--- src/rtl/gray_code_pkg.sv ---
// Shared Gray-code helpers and converter mode encodings.
// The helpers run at a fixed 32-bit width and mask the operand down to the requested width.
package gray_code_pkg;

    localparam logic CONV_B2G = 1'b0;
    localparam logic CONV_G2B = 1'b1;
    localparam int unsigned MAX_W = 32;

    function automatic logic [MAX_W-1:0] width_mask(input int unsigned w);
        if (w >= MAX_W)
            return '1;
        return (32'd1 << w) - 32'd1;
    endfunction

    // Bits above w are cleared first, so the top active bit passes through unchanged.
    function automatic logic [MAX_W-1:0] bin2gray(input logic [MAX_W-1:0] b, input int unsigned w);
        logic [MAX_W-1:0] bm;
        logic [MAX_W-1:0] g;
        bm = b & width_mask(w);
        for (int i = 0; i < MAX_W - 1; i++)
            g[i] = bm[i] ^ bm[i+1];
        g[MAX_W-1] = bm[MAX_W-1];
        return g;
    endfunction

    function automatic logic [MAX_W-1:0] gray2bin(input logic [MAX_W-1:0] g, input int unsigned w);
        logic [MAX_W-1:0] gm;
        logic [MAX_W-1:0] b;
        gm = g & width_mask(w);
        b[MAX_W-1] = gm[MAX_W-1];
        for (int i = MAX_W - 2; i >= 0; i--)
            b[i] = b[i+1] ^ gm[i];
        return b;
    endfunction

endpackage

--- src/rtl/gray_code_engine_conv.sv ---
// Registered binary<->Gray converter.
// The valid bit follows the input every cycle; the data register loads only on a qualified input.
module gray_conv_stage
    import gray_code_pkg::*;
#(
    parameter int WIDTH = 4
) (
    input  logic             clk,
    input  logic             rst,
    input  logic             valid_in,
    input  logic             mode,
    input  logic [WIDTH-1:0] data_in,
    output logic             valid_out,
    output logic [WIDTH-1:0] data_out
);

    logic             vld_q;
    logic [WIDTH-1:0] data_q;
    logic [WIDTH-1:0] data_d;

    always_comb begin
        data_d = data_q;
        if (valid_in) begin
            if (mode == CONV_G2B)
                data_d = WIDTH'(gray2bin(32'(data_in), WIDTH));
            else
                data_d = WIDTH'(bin2gray(32'(data_in), WIDTH));
        end
    end

    always_ff @(posedge clk or posedge rst) begin
        if (rst) begin
            vld_q  <= 1'b0;
            data_q <= '0;
        end else begin
            vld_q  <= valid_in;
            data_q <= data_d;
        end
    end

    assign valid_out = vld_q;
    assign data_out  = data_q;

endmodule

--- src/rtl/gray_code_engine.sv ---
// Up/down binary counter with a Gray-coded copy registered on the same edge,
// alongside an independent one-cycle binary<->Gray converter.
module gray_code_engine
    import gray_code_pkg::*;
#(
    parameter int          WIDTH     = 4,
    parameter int unsigned RESET_VAL = 0
) (
    input  logic             clk,
    input  logic             rst,
    input  logic             cnt_en,
    input  logic             cnt_up,
    input  logic             cnt_load,
    input  logic [WIDTH-1:0] cnt_load_val,
    output logic [WIDTH-1:0] cnt_bin,
    output logic [WIDTH-1:0] cnt_gray,
    output logic             cnt_wrap,
    input  logic             conv_valid_in,
    input  logic             conv_mode,
    input  logic [WIDTH-1:0] conv_data_in,
    output logic             conv_valid_out,
    output logic [WIDTH-1:0] conv_data_out
);

    localparam logic [WIDTH-1:0] RST_BIN  = WIDTH'(RESET_VAL);
    localparam logic [WIDTH-1:0] RST_GRAY = WIDTH'(bin2gray(32'(RESET_VAL), WIDTH));
    localparam logic [WIDTH-1:0] ONE      = WIDTH'(1);

    logic [WIDTH-1:0] bin_q,  bin_d;
    logic [WIDTH-1:0] gray_q, gray_d;
    logic             wrap_q, wrap_d;

    // Gray is derived from the next binary value, so both registers always agree.
    always_comb begin
        bin_d  = bin_q;
        wrap_d = 1'b0;
        if (cnt_load) begin
            bin_d = cnt_load_val;
        end else if (cnt_en) begin
            if (cnt_up) begin
                bin_d  = bin_q + ONE;
                wrap_d = &bin_q;
            end else begin
                bin_d  = bin_q - ONE;
                wrap_d = ~|bin_q;
            end
        end
        gray_d = WIDTH'(bin2gray(32'(bin_d), WIDTH));
    end

    always_ff @(posedge clk or posedge rst) begin
        if (rst) begin
            bin_q  <= RST_BIN;
            gray_q <= RST_GRAY;
            wrap_q <= 1'b0;
        end else begin
            bin_q  <= bin_d;
            gray_q <= gray_d;
            wrap_q <= wrap_d;
        end
    end

    assign cnt_bin  = bin_q;
    assign cnt_gray = gray_q;
    assign cnt_wrap = wrap_q;

    gray_conv_stage #(.WIDTH(WIDTH)) u_conv (
        .clk       (clk),
        .rst       (rst),
        .valid_in  (conv_valid_in),
        .mode      (conv_mode),
        .data_in   (conv_data_in),
        .valid_out (conv_valid_out),
        .data_out  (conv_data_out)
    );

endmodule

--- config.mk ---
export PLATFORM = asap7
export DESIGN_NAME = gray_code_engine
export DESIGN_NICKNAME = d
export VERILOG_FILES = /design/src/rtl/gray_code_pkg.sv /design/src/rtl/gray_code_engine_conv.sv /design/src/rtl/gray_code_engine.sv
export SDC_FILE = /design/constraint.sdc
export NUM_CORES = 1
export LEC_CHECK = 0
export CAP_MARGIN = 20
export CORE_MARGIN = 1.2
export CORE_UTILIZATION = 55
export CORNER = WC
export CTS_BUF_LIST = BUFx16f_ASAP7_75t_R
export DETAILED_ROUTE_END_ITERATION = 8
export DONT_BUFFER_PORTS = 1
export PLACE_DENSITY = 0.74
export SLEW_MARGIN = 20
export SYNTH_ARGS = -nofsm -noshare
export SYNTH_HDL_FRONTEND = slang
export SYNTH_SLANG_ARGS = --single-unit
export TNS_END_PERCENT = 50
--- constraint.sdc ---
# times in ps, capacitances in fF
create_clock -name clk -period 940 [get_ports clk]
set_clock_uncertainty 15 [all_clocks]
set_input_delay 0 -clock clk [delete_from_list [all_inputs] [get_ports clk]]
set_output_delay 0 -clock clk [all_outputs]
set_load 5 [all_outputs]
==> qor.csv, run 1 <==
metric,value,unit
post-synth cell types,20,
average cell area after synthesis,0.1416,um^2
Crit path arrival time,442,ps
clk buf depth,2,
Slew Limit Headroom,0.4428,
via count,733,
gr ovfl total,0,
crit start category,register,
crit path to,cnt_gray[2],
sequential-to-total area share from yosys stat,0.4350,
status,finished clean,
CP max FO,5,
smallest hold slack,0.7331,ps
Yosys top cell area share,0.4350,
I/O pin count,29,
first-pass GRT wire length,319,um
DRC,0,
unrepaired setup endpoints after global routing,no,
vias per inst,5.021,
Root Buffer,BUFx16f,
sum of negative setup slack,0,ps
synth warn,1,
CTS Sinks,13,
Initial DRT Pass Iterations,2,
Reg2Reg Depth,7,
violation count after the first detailed-route iteration,1,
Starting Density,0.5851,
CP startpoint,cnt_bin[0],
RR Startpoint,cnt_bin[0],
Die Y-Extent,6.938,um
max-slew violation count,0,
Worst VDD drop,0.001923,V
Max Clk Rate,2282,MHz
vias in the first global route,757,
post-layout min period,438.3,ps
"most used cell, CP",OA21x2,
Static Leak,145.0,nW
# fillers,87,
crit-path cells,INVx5 -> AND4x2 -> OA21x2 -> XNOR2x2 -> XNOR2x1 -> OA21x2 -> BUFx2,
ratio of final minimum period to clock period,0.4662,
input/output buffers,0,
Buffers & Inverters on Critical Path,2,
Worst Path Required,944,ps
CP max-delay cell,DFFASRHQNx1,
"Setup violations, final",0,
core area,19.36,um^2
Final #Nets,130,
Worst-Margin Slew,178.3,ps
crit-path leading delay family,flip-flops,
Avg WL per Cell,1.274,um
row count,16,
TritonCTS clock tree,built,
Final ANT Viol Nets,0,
Max-Cap Viols,0,
total CTS buffers,3,
total track usage,0.05201,
mapped cell area,11.33,um^2
Post-DP HPWL,139.9,um
synth-to-layout area growth,32.56,%
total power,0.05260,mW
Critical Path Max Stage Delay,128,ps
Yosys reg bits,13,
"area leader, netlist",DFFASRHQNx1,
Total Wirelength,186,um
"most common cell after layout, fill and taps aside",BUFx2,
chip width,6.938,um
"top cells by area, synth","DFFASRHQNx1 (44%), XNOR2x2 (13%), OA21x2 (6.3%)",
fraction of layout instances using a drive strength above 1,0.4737,
"CTS clk-pin slew, worst paths",12,ps
Hold Crit Class,input port to register,
critical path class,register to register,
"Hold Vio Cnt, Final",0,
post_cts resized,0,
synthesized netlist cell count,80,
P per Cell Area,3502,mW/mm^2
Worst R2R Setup Slack,502,ps
largest net degree at the start of global routing,14,
n_diodes,0,
Die ar.,48.14,um^2
final RePlAce weighted congestion,0.4698,
CTS H-tree depth,1,
Skew-Pair Late Insertion Delay,49,ps
crit path capture type,register,
worst r2r dst,cnt_gray[2],
"commonest non-fill, non-tap cells in the layout","BUFx2 (22), INVx1 (16), DFFASRHQNx1 (13), TIEHIx1 (13), XNOR2x2 (9)",
Worst path depth,7,
-- how the worst min path moves through the flow --
stage                    startpoint  slack [ps]          endpoint  depth (start not counted)
floorplan             conv_valid_in         -34  u_conv.valid_out                          0
global placement      conv_valid_in         -34  u_conv.valid_out                          0
detailed placement    conv_valid_in         -34  u_conv.valid_out                          0
CTS                 cnt_load_val[0]         0.4        cnt_bin[0]                          3
global route        cnt_load_val[0]         0.8        cnt_bin[0]                          3
finish              cnt_load_val[0]         0.7        cnt_bin[0]                          3
-- worst reg2reg max path: stages, from the launching register on --
cell and delay [ps]:
DFFASRHQNx1 128, INVx5 34, AND4x2 58, OA21x2 36
XNOR2x2 59, XNOR2x1 20, OA21x2 33, BUFx2 25
-- metal layers --
metal  wire, um  GRT usage  vias to the layer above
M6            0          0                        0
M3           85     0.1010                       39
M2           65    0.09147                      386
M5           21    0.04094                        0
M1            -          -                      286
M4           13    0.02377                       22
M7            0          0                        -
-- repair_timing --
item | 4_1_cts | 5_1_grt
setup buffers | 0 | 0
hold endpoints to repair | 26 | 0
hold buffers | 22 | 0
-- power by group --
part	switching (mW)	internal (mW)
Combinational	0.00840	0.00656
Sequential	0.00141	0.0134
Clock	0.00538	0.0174
Total	0.0152	0.0373
-- synth_stat cells, drive strengths merged --
master,instances
INV,18
AND2,5
NAND2,4
AND4,2
OA21,7
BUF,4
AND3,3
AO21,5
NOR2,3
XOR2,2
OR2,1
DFFASRHQN,13
XNOR2,12
TIEHI,1
-- cells by family after synthesis --
| group | synth area share |
|---|---|
| compound gates | 0.1017 |
| xor+xnor | 0.2021 |
| buf+inv | 0.1133 |
| flops | 0.4350 |
| other cells | 0.003861 |
| simple gates | 0.1441 |
-- through the flow --
step	setup WS, ps	instances	utilization	instance area, um^2
final	501.7	146	0.7756	15.02
after global routing	490.7	146	0.7756	15.02
after CTS	502.2	146	0.7756	15.02
after detailed placement	528.2	120	0.6408	12.41
after global placement	531.5	120	0.6408	12.41
after floorplan	529.0	92	-	11.85
-- sequential cells by signal, summed over array words and instances, names as in the netlist --
register          count
cnt_bin               4
u_conv.data_out       4
u_conv.valid_out      1
cnt_gray              3
cnt_wrap              1
-- area by class of cell --
class	count	area (um^2)	area share
Clock inverter	1	0.04374	0.002913
Timing Repair Buffer	22	1.604	0.1068
Sequential cell	13	4.928	0.3282
Tie cell	13	0.5686	0.03786
Tap cell	32	0.9331	0.06214
Inverter	18	0.9040	0.06019
Clock buffer	3	0.9623	0.06408
Multi-Input combinational cell	44	5.074	0.3379
(Power assumes the default switching activity.)
==> run 2, diff against run 1 <==
Clock period 940 ps to 450 ps, I/O delays scaled along.
==> qor.csv, run 2 (synthesized netlist as in run 1, its figures left out) <==
metric,value,unit
status,finished clean,
CTS H-tree depth,1,
input/output buffers,0,
TritonCTS clock tree,built,
Final ANT Viol Nets,0,
core area,19.36,um^2
Crit path arrival time,437,ps
P per Cell Area,7329,mW/mm^2
WL M2,62,um
Hold Crit Class,input port to register,
placed cell areas,12.63,um^2
Skew-Pair Late Insertion Delay,49,ps
Avg WL per Cell,1.432,um
Die Y-Extent,6.938,um
total track usage,0.05850,
Worst-Margin Slew,106.7,ps
fraction of layout instances using a drive strength above 1,0.4828,
total CTS buffers,3,
Worst R2R Setup Slack,16,ps
final RePlAce weighted congestion,0.4719,
worst r2r dst,cnt_gray[2],
ratio of final minimum period to clock period,0.9643,
chip width,6.938,um
Total Wirelength,212,um
violation count after the first detailed-route iteration,12,
n_diodes,0,
CP startpoint,cnt_bin[1],
"Setup violations, final",0,
# fillers,101,
DR WL M3,106,um
"most common cell after layout, fill and taps aside",BUFx2,
vias in the first global route,803,
Static Leak,147.1,nW
row count,16,
Final Instance Area,15.16,um^2
post_cts resized,0,
synth-to-layout area growth,33.84,%
crit path to,cnt_gray[2],
Starting Density,0.5851,
Post-DP HPWL,149.4,um
Max-Cap Viols,0,
"commonest non-fill, non-tap cells in the layout","BUFx2 (24), INVx1 (16), DFFASRHQNx1 (13), TIEHIx1 (13), XNOR2x2 (9)",
unrepaired setup endpoints after global routing,no,
CP max FO,4,
Initial DRT Pass Iterations,2,
crit path capture type,register,
crit-path cells,INVx4 -> AND4x2 -> OA21x2 -> XNOR2x2 -> XNOR2x1 -> OA21x2 -> BUFx2,
clk buf depth,2,
CP max-delay cell,DFFASRHQNx1,
Max Clk Rate,2305,MHz
"Hold Vio Cnt, Final",0,
crit start category,register,
Critical Path Max Stage Delay,114,ps
Die ar.,48.14,um^2
"most used cell, CP",OA21x2,
I/O pin count,29,
max-slew violation count,0,
Root Buffer,BUFx16f,
RR Startpoint,cnt_bin[1],
post-layout min period,433.9,ps
Worst Path Required,453,ps
Reg2Reg Depth,7,
CTS Sinks,13,
Final #Nets,132,
gr ovfl total,0,
via count,774,
DRC,0,
"CTS clk-pin slew, worst paths",12,ps
first-pass GRT wire length,351,um
vias per inst,5.230,
critical path class,register to register,
Worst VDD drop,0.004347,V
Slew Limit Headroom,0.6667,
WL M4,22,um
sum of negative setup slack,0,ps
largest net degree at the start of global routing,14,
[run 2: cell types whose count changed in the layout (fill, tap and decap cells not counted), sizes merged]
cell	before	now
BUF	25	27
[run 2: repair_timing]
| action | CTS | global route |
|---|---|---|
| setup buffers | 0 | 0 |
| hold buffers | 21 | 0 |
| endpoints found under the hold margin | 26 | 0 |
[run 2: worst min path at each step]
stage / endpoint / cells past startpoint / slack [ps] / from
3_3_place_gp: u_conv.valid_out / 0 / -34 / conv_valid_in
4_1_cts: cnt_bin[2] / 2 / 0.9 / cnt_load
2_1_floorplan: u_conv.valid_out / 0 / -34 / conv_valid_in
6_report: cnt_bin[2] / 3 / 3 / cnt_load_val[2]
3_5_place_dp: u_conv.valid_out / 0 / -34 / conv_valid_in
5_1_grt: cnt_bin[2] / 2 / 3 / cnt_load
[run 2: routing by layer]
layer | vias to the layer above | track usage | share of wire
M7 | - | 0 | 0
M1 | 289 | - | -
M6 | 0 | 0 | 0
M5 | 0 | 0.03746 | 0.094
M4 | 22 | 0.03565 | 0.10
M3 | 47 | 0.1198 | 0.50
M2 | 416 | 0.09487 | 0.29
[run 2: layout make-up]
cell class	count	area [um^2]	area share
Sequential cell	13	4.928	0.3250
Multi-Input combinational cell	44	5.074	0.3346
Clock inverter	1	0.04374	0.002885
Tie cell	13	0.5686	0.03750
Inverter	18	0.9040	0.05962
Tap cell	32	0.9331	0.06154
Timing Repair Buffer	24	1.750	0.1154
Clock buffer	3	0.9623	0.06346
[run 2: per-stage QoR]
stage	hold WS [ps]	std cells	power [mW]	setup slack, ps	utilization
2_1_floorplan	-33.86	92	0.05864	39.04	-
3_3_place_gp	-33.53	123	0.05942	44.52	0.6521
3_5_place_dp	-33.54	123	0.05976	39.14	0.6521
4_1_cts	0.9427	148	0.1109	23.69	0.7831
5_1_grt	3.302	148	0.1142	6.524	0.7831
6_report	2.705	148	0.1111	16.07	0.7831
[run 2: critical path, delay by kind of cell, from the launching register on]
family	cells	cell delay, ps
xor+xnor	2	79
compound gates	2	69
buf+inv	2	62
flops	1	114
simple gates	1	60
[run 2: report_power, final]
| group | switching [mW] | leakage [nW] | internal (mW) |
|---|---|---|---|
| Sequential | 0.00305 | 31.7 | 0.0279 |
| Clock | 0.0117 | 21.6 | 0.0363 |
| Combinational | 0.0179 | 93.8 | 0.0142 |
==> run 3, diff against run 2 <==
Settings changed: SYNTH_HIERARCHICAL from default to 1, SYNTH_MINIMUM_KEEP_SIZE from default to 0.
==> qor.csv, run 3 <==
metric,value,unit
GRT busiest layer,M3,
net switching fraction of the power,0.2946,
Slew Limit Headroom,0.6640,
clk buf depth,2,
mapped cell area,11.69,um^2
Avg WL per Cell,1.439,um
Starting Density,0.5967,
CTS H-tree depth,1,
unrepaired setup endpoints after global routing,no,
Reg2Reg Depth,7,
WL M2,71,um
core area,19.60,um^2
most instantiated cells after synthesis,"INVx1 (17), DFFASRHQNx1 (13), OA21x2 (7), XNOR2x2 (7), NAND2x1 (6)",
I/O pin count,29,
max-slew violation count,0,
Die ar.,49.14,um^2
post_cts resized,0,
Max-Cap Viols,0,
final core utilization,0.8013,
largest net degree at the start of global routing,10,
synth-to-layout area growth,34.29,%
vias per inst,4.994,
M3 Track Usage GR,0.1248,
fraction of registers with async set/reset,1.000,
Sw Pwr,0.03300,mW
Flop pwr share,0.271,
post-route setup slack,26.17,ps
Reg area,4.928,um^2
# fillers,82,
status,finished clean,
violation count after the first detailed-route iteration,8,
Max Clk Rate,2359,MHz
WL M4,20,um
"most common cell after layout, fill and taps aside",BUFx2,
"Setup violations, final",0,
"Hold Vio Cnt, Final",0,
Static Leak,152.5,nW
fraction of layout instances using a drive strength above 1,0.4634,
Final #Nets,139,
critical path class,register to register,
TritonCTS clock tree,built,
Die Y-Extent,7.010,um
P_int,0.07885,mW
area occupied by multi-input gates,5.161,um^2
most common flop cell mapped by yosys,DFFASRHQNx1,
P per Cell Area,7133,mW/mm^2
sum of negative setup slack,0,ps
Worst-Margin Slew,107.5,ps
Yosys top cell area share,0.4214,
post-synth cell types,22,
synthesized netlist cell count,85,
Post-DP HPWL,160.6,um
DR WL M3,119,um
"commonest non-fill, non-tap cells in the layout","BUFx2 (27), INVx1 (18), DFFASRHQNx1 (13), TIEHIx1 (13)",
most frequent cell after synthesis,INVx1,
Root Buffer,BUFx16f,
first-pass GRT wire length,363,um
n_diodes,0,
M4 global-route usage,0.02860,
sequential-to-total area share from yosys stat,0.4214,
CTS Sinks,13,
chip width,7.010,um
ratio of final minimum period to clock period,0.9418,
CP max FO,4,
Final ANT Viol Nets,0,
Logic pwr share,0.302,
total track usage,0.05821,
Total Wirelength,223,um
"top cells by area, synth","DFFASRHQNx1 (42%), XNOR2x2 (9.6%), XNOR2x1 (7.5%)",
GR Util M2,0.1110,
Crit path arrival time,427,ps
DRC,0,
Worst Path Required,454,ps
vias in the first global route,793,
average cell area after synthesis,0.1376,um^2
crit start category,register,
Yosys reg bits,13,
gr ovfl total,0,
Skew-Pair Late Insertion Delay,48,ps
Worst VDD drop,0.004945,V
"area leader, netlist",DFFASRHQNx1,
synth warn,33,
Hold Path Stages,3,
row count,16,
"worst slack, placed",36.93,ps
input/output buffers,0,
total CTS buffers,3,
"CTS clk-pin slew, worst paths",12,ps
Clk pwr share,0.427,
Initial DRT Pass Iterations,3,
Hold Crit Class,input port to register,
post-layout min period,423.8,ps
final RePlAce weighted congestion,0.5014,
crit path capture type,register,
via count,774,
## run 3: changes by cell type in the layout (fill, tap and decap cells not counted), moves of 2 or more
cell     before  now
BUFx2        24   27
INVx1        16   18
NAND2x1       4    6
XNOR2x1       3    5
XNOR2x2       9    7
## run 3: per-layer routing
| layer | vias up | share of wire |
|---|---|---|
| M7 | - | 0 |
| M6 | 0 | 0 |
| M5 | 0 | 0.054 |
| M4 | 18 | 0.090 |
| M3 | 40 | 0.53 |
| M2 | 411 | 0.32 |
| M1 | 305 | - |
## run 3: cell families (layout without fill, tap and decap cells)
| logic type | count (synthesis) | after routing | share of synthesized area |
|---|---|---|---|
| buf+inv | 25 | 52 | 0.1297 |
| simple gates | 20 | 20 | 0.1559 |
| xor+xnor | 13 | 13 | 0.1845 |
| flops | 13 | 13 | 0.4214 |
| compound gates | 12 | 12 | 0.1010 |
| other cells | 2 | 13 | 0.007481 |
## run 3: cell type report
| cell class | count | area share |
|---|---|---|
| repair buffers | 28 | 0.1346 |
| multi-input cells | 45 | 0.3287 |
| inverters | 20 | 0.06314 |
| tie cells | 13 | 0.03621 |
| clock buffers | 3 | 0.06128 |
| well taps | 32 | 0.05942 |
| flip-flops and latches | 13 | 0.3138 |
| clock inverters | 1 | 0.002786 |
## run 3: worst max-delay path, stage by stage (launching register included)
cell and delay (ps):
DFFASRHQNx1 111, INVx4 36, AND4x2 59, OA21x2 35
XNOR2x2 59, XNOR2x1 19, OA21x2 33, BUFx2 25
## run 3: path summary, 6_finish.rpt
kind,slack [ps],end,startpoint
worst max register to register,26,cnt_gray[2],cnt_bin[1]
max in group asynchronous,372,cnt_gray[1],rst
min in group asynchronous,23,cnt_gray[2],rst
worst min register to register,87,u_conv/data_out[3],u_conv/data_out[3]
worst max-delay path,26,cnt_gray[2],cnt_bin[1]
worst min-delay path,3,cnt_bin[2],cnt_load_val[2]
## run 3: power by group through the flow
stage / Clock (mW) / Combinational [mW] / Sequential, mW
finish: 0.0478 / 0.0339 / 0.0303
CTS: 0.0478 / 0.0328 / 0.0308
detailed placement: 0 / 0.0281 / 0.0311
global route: 0.0487 / 0.0357 / 0.0305
global placement: 0 / 0.0278 / 0.0311
floorplan: 0 / 0.0283 / 0.0308
## run 3: repair_timing
item,in CTS,in global routing
setup endpoints to repair,0,1
setup buffers,0,1
endpoints found under the hold margin,26,0
hold buffers,25,0
## run 3: through the flow
stage	cell area (um^2)	total power [mW]	hold WS, ps	cells
after floorplan	12.17	0.05914	-33.86	96
final	15.70	0.1120	3.316	155
after detailed placement	12.73	0.05921	-33.13	125
after global routing	15.70	0.1149	4.600	155
after global placement	12.73	0.05889	-33.19	125
after CTS	15.56	0.1114	1.889	154
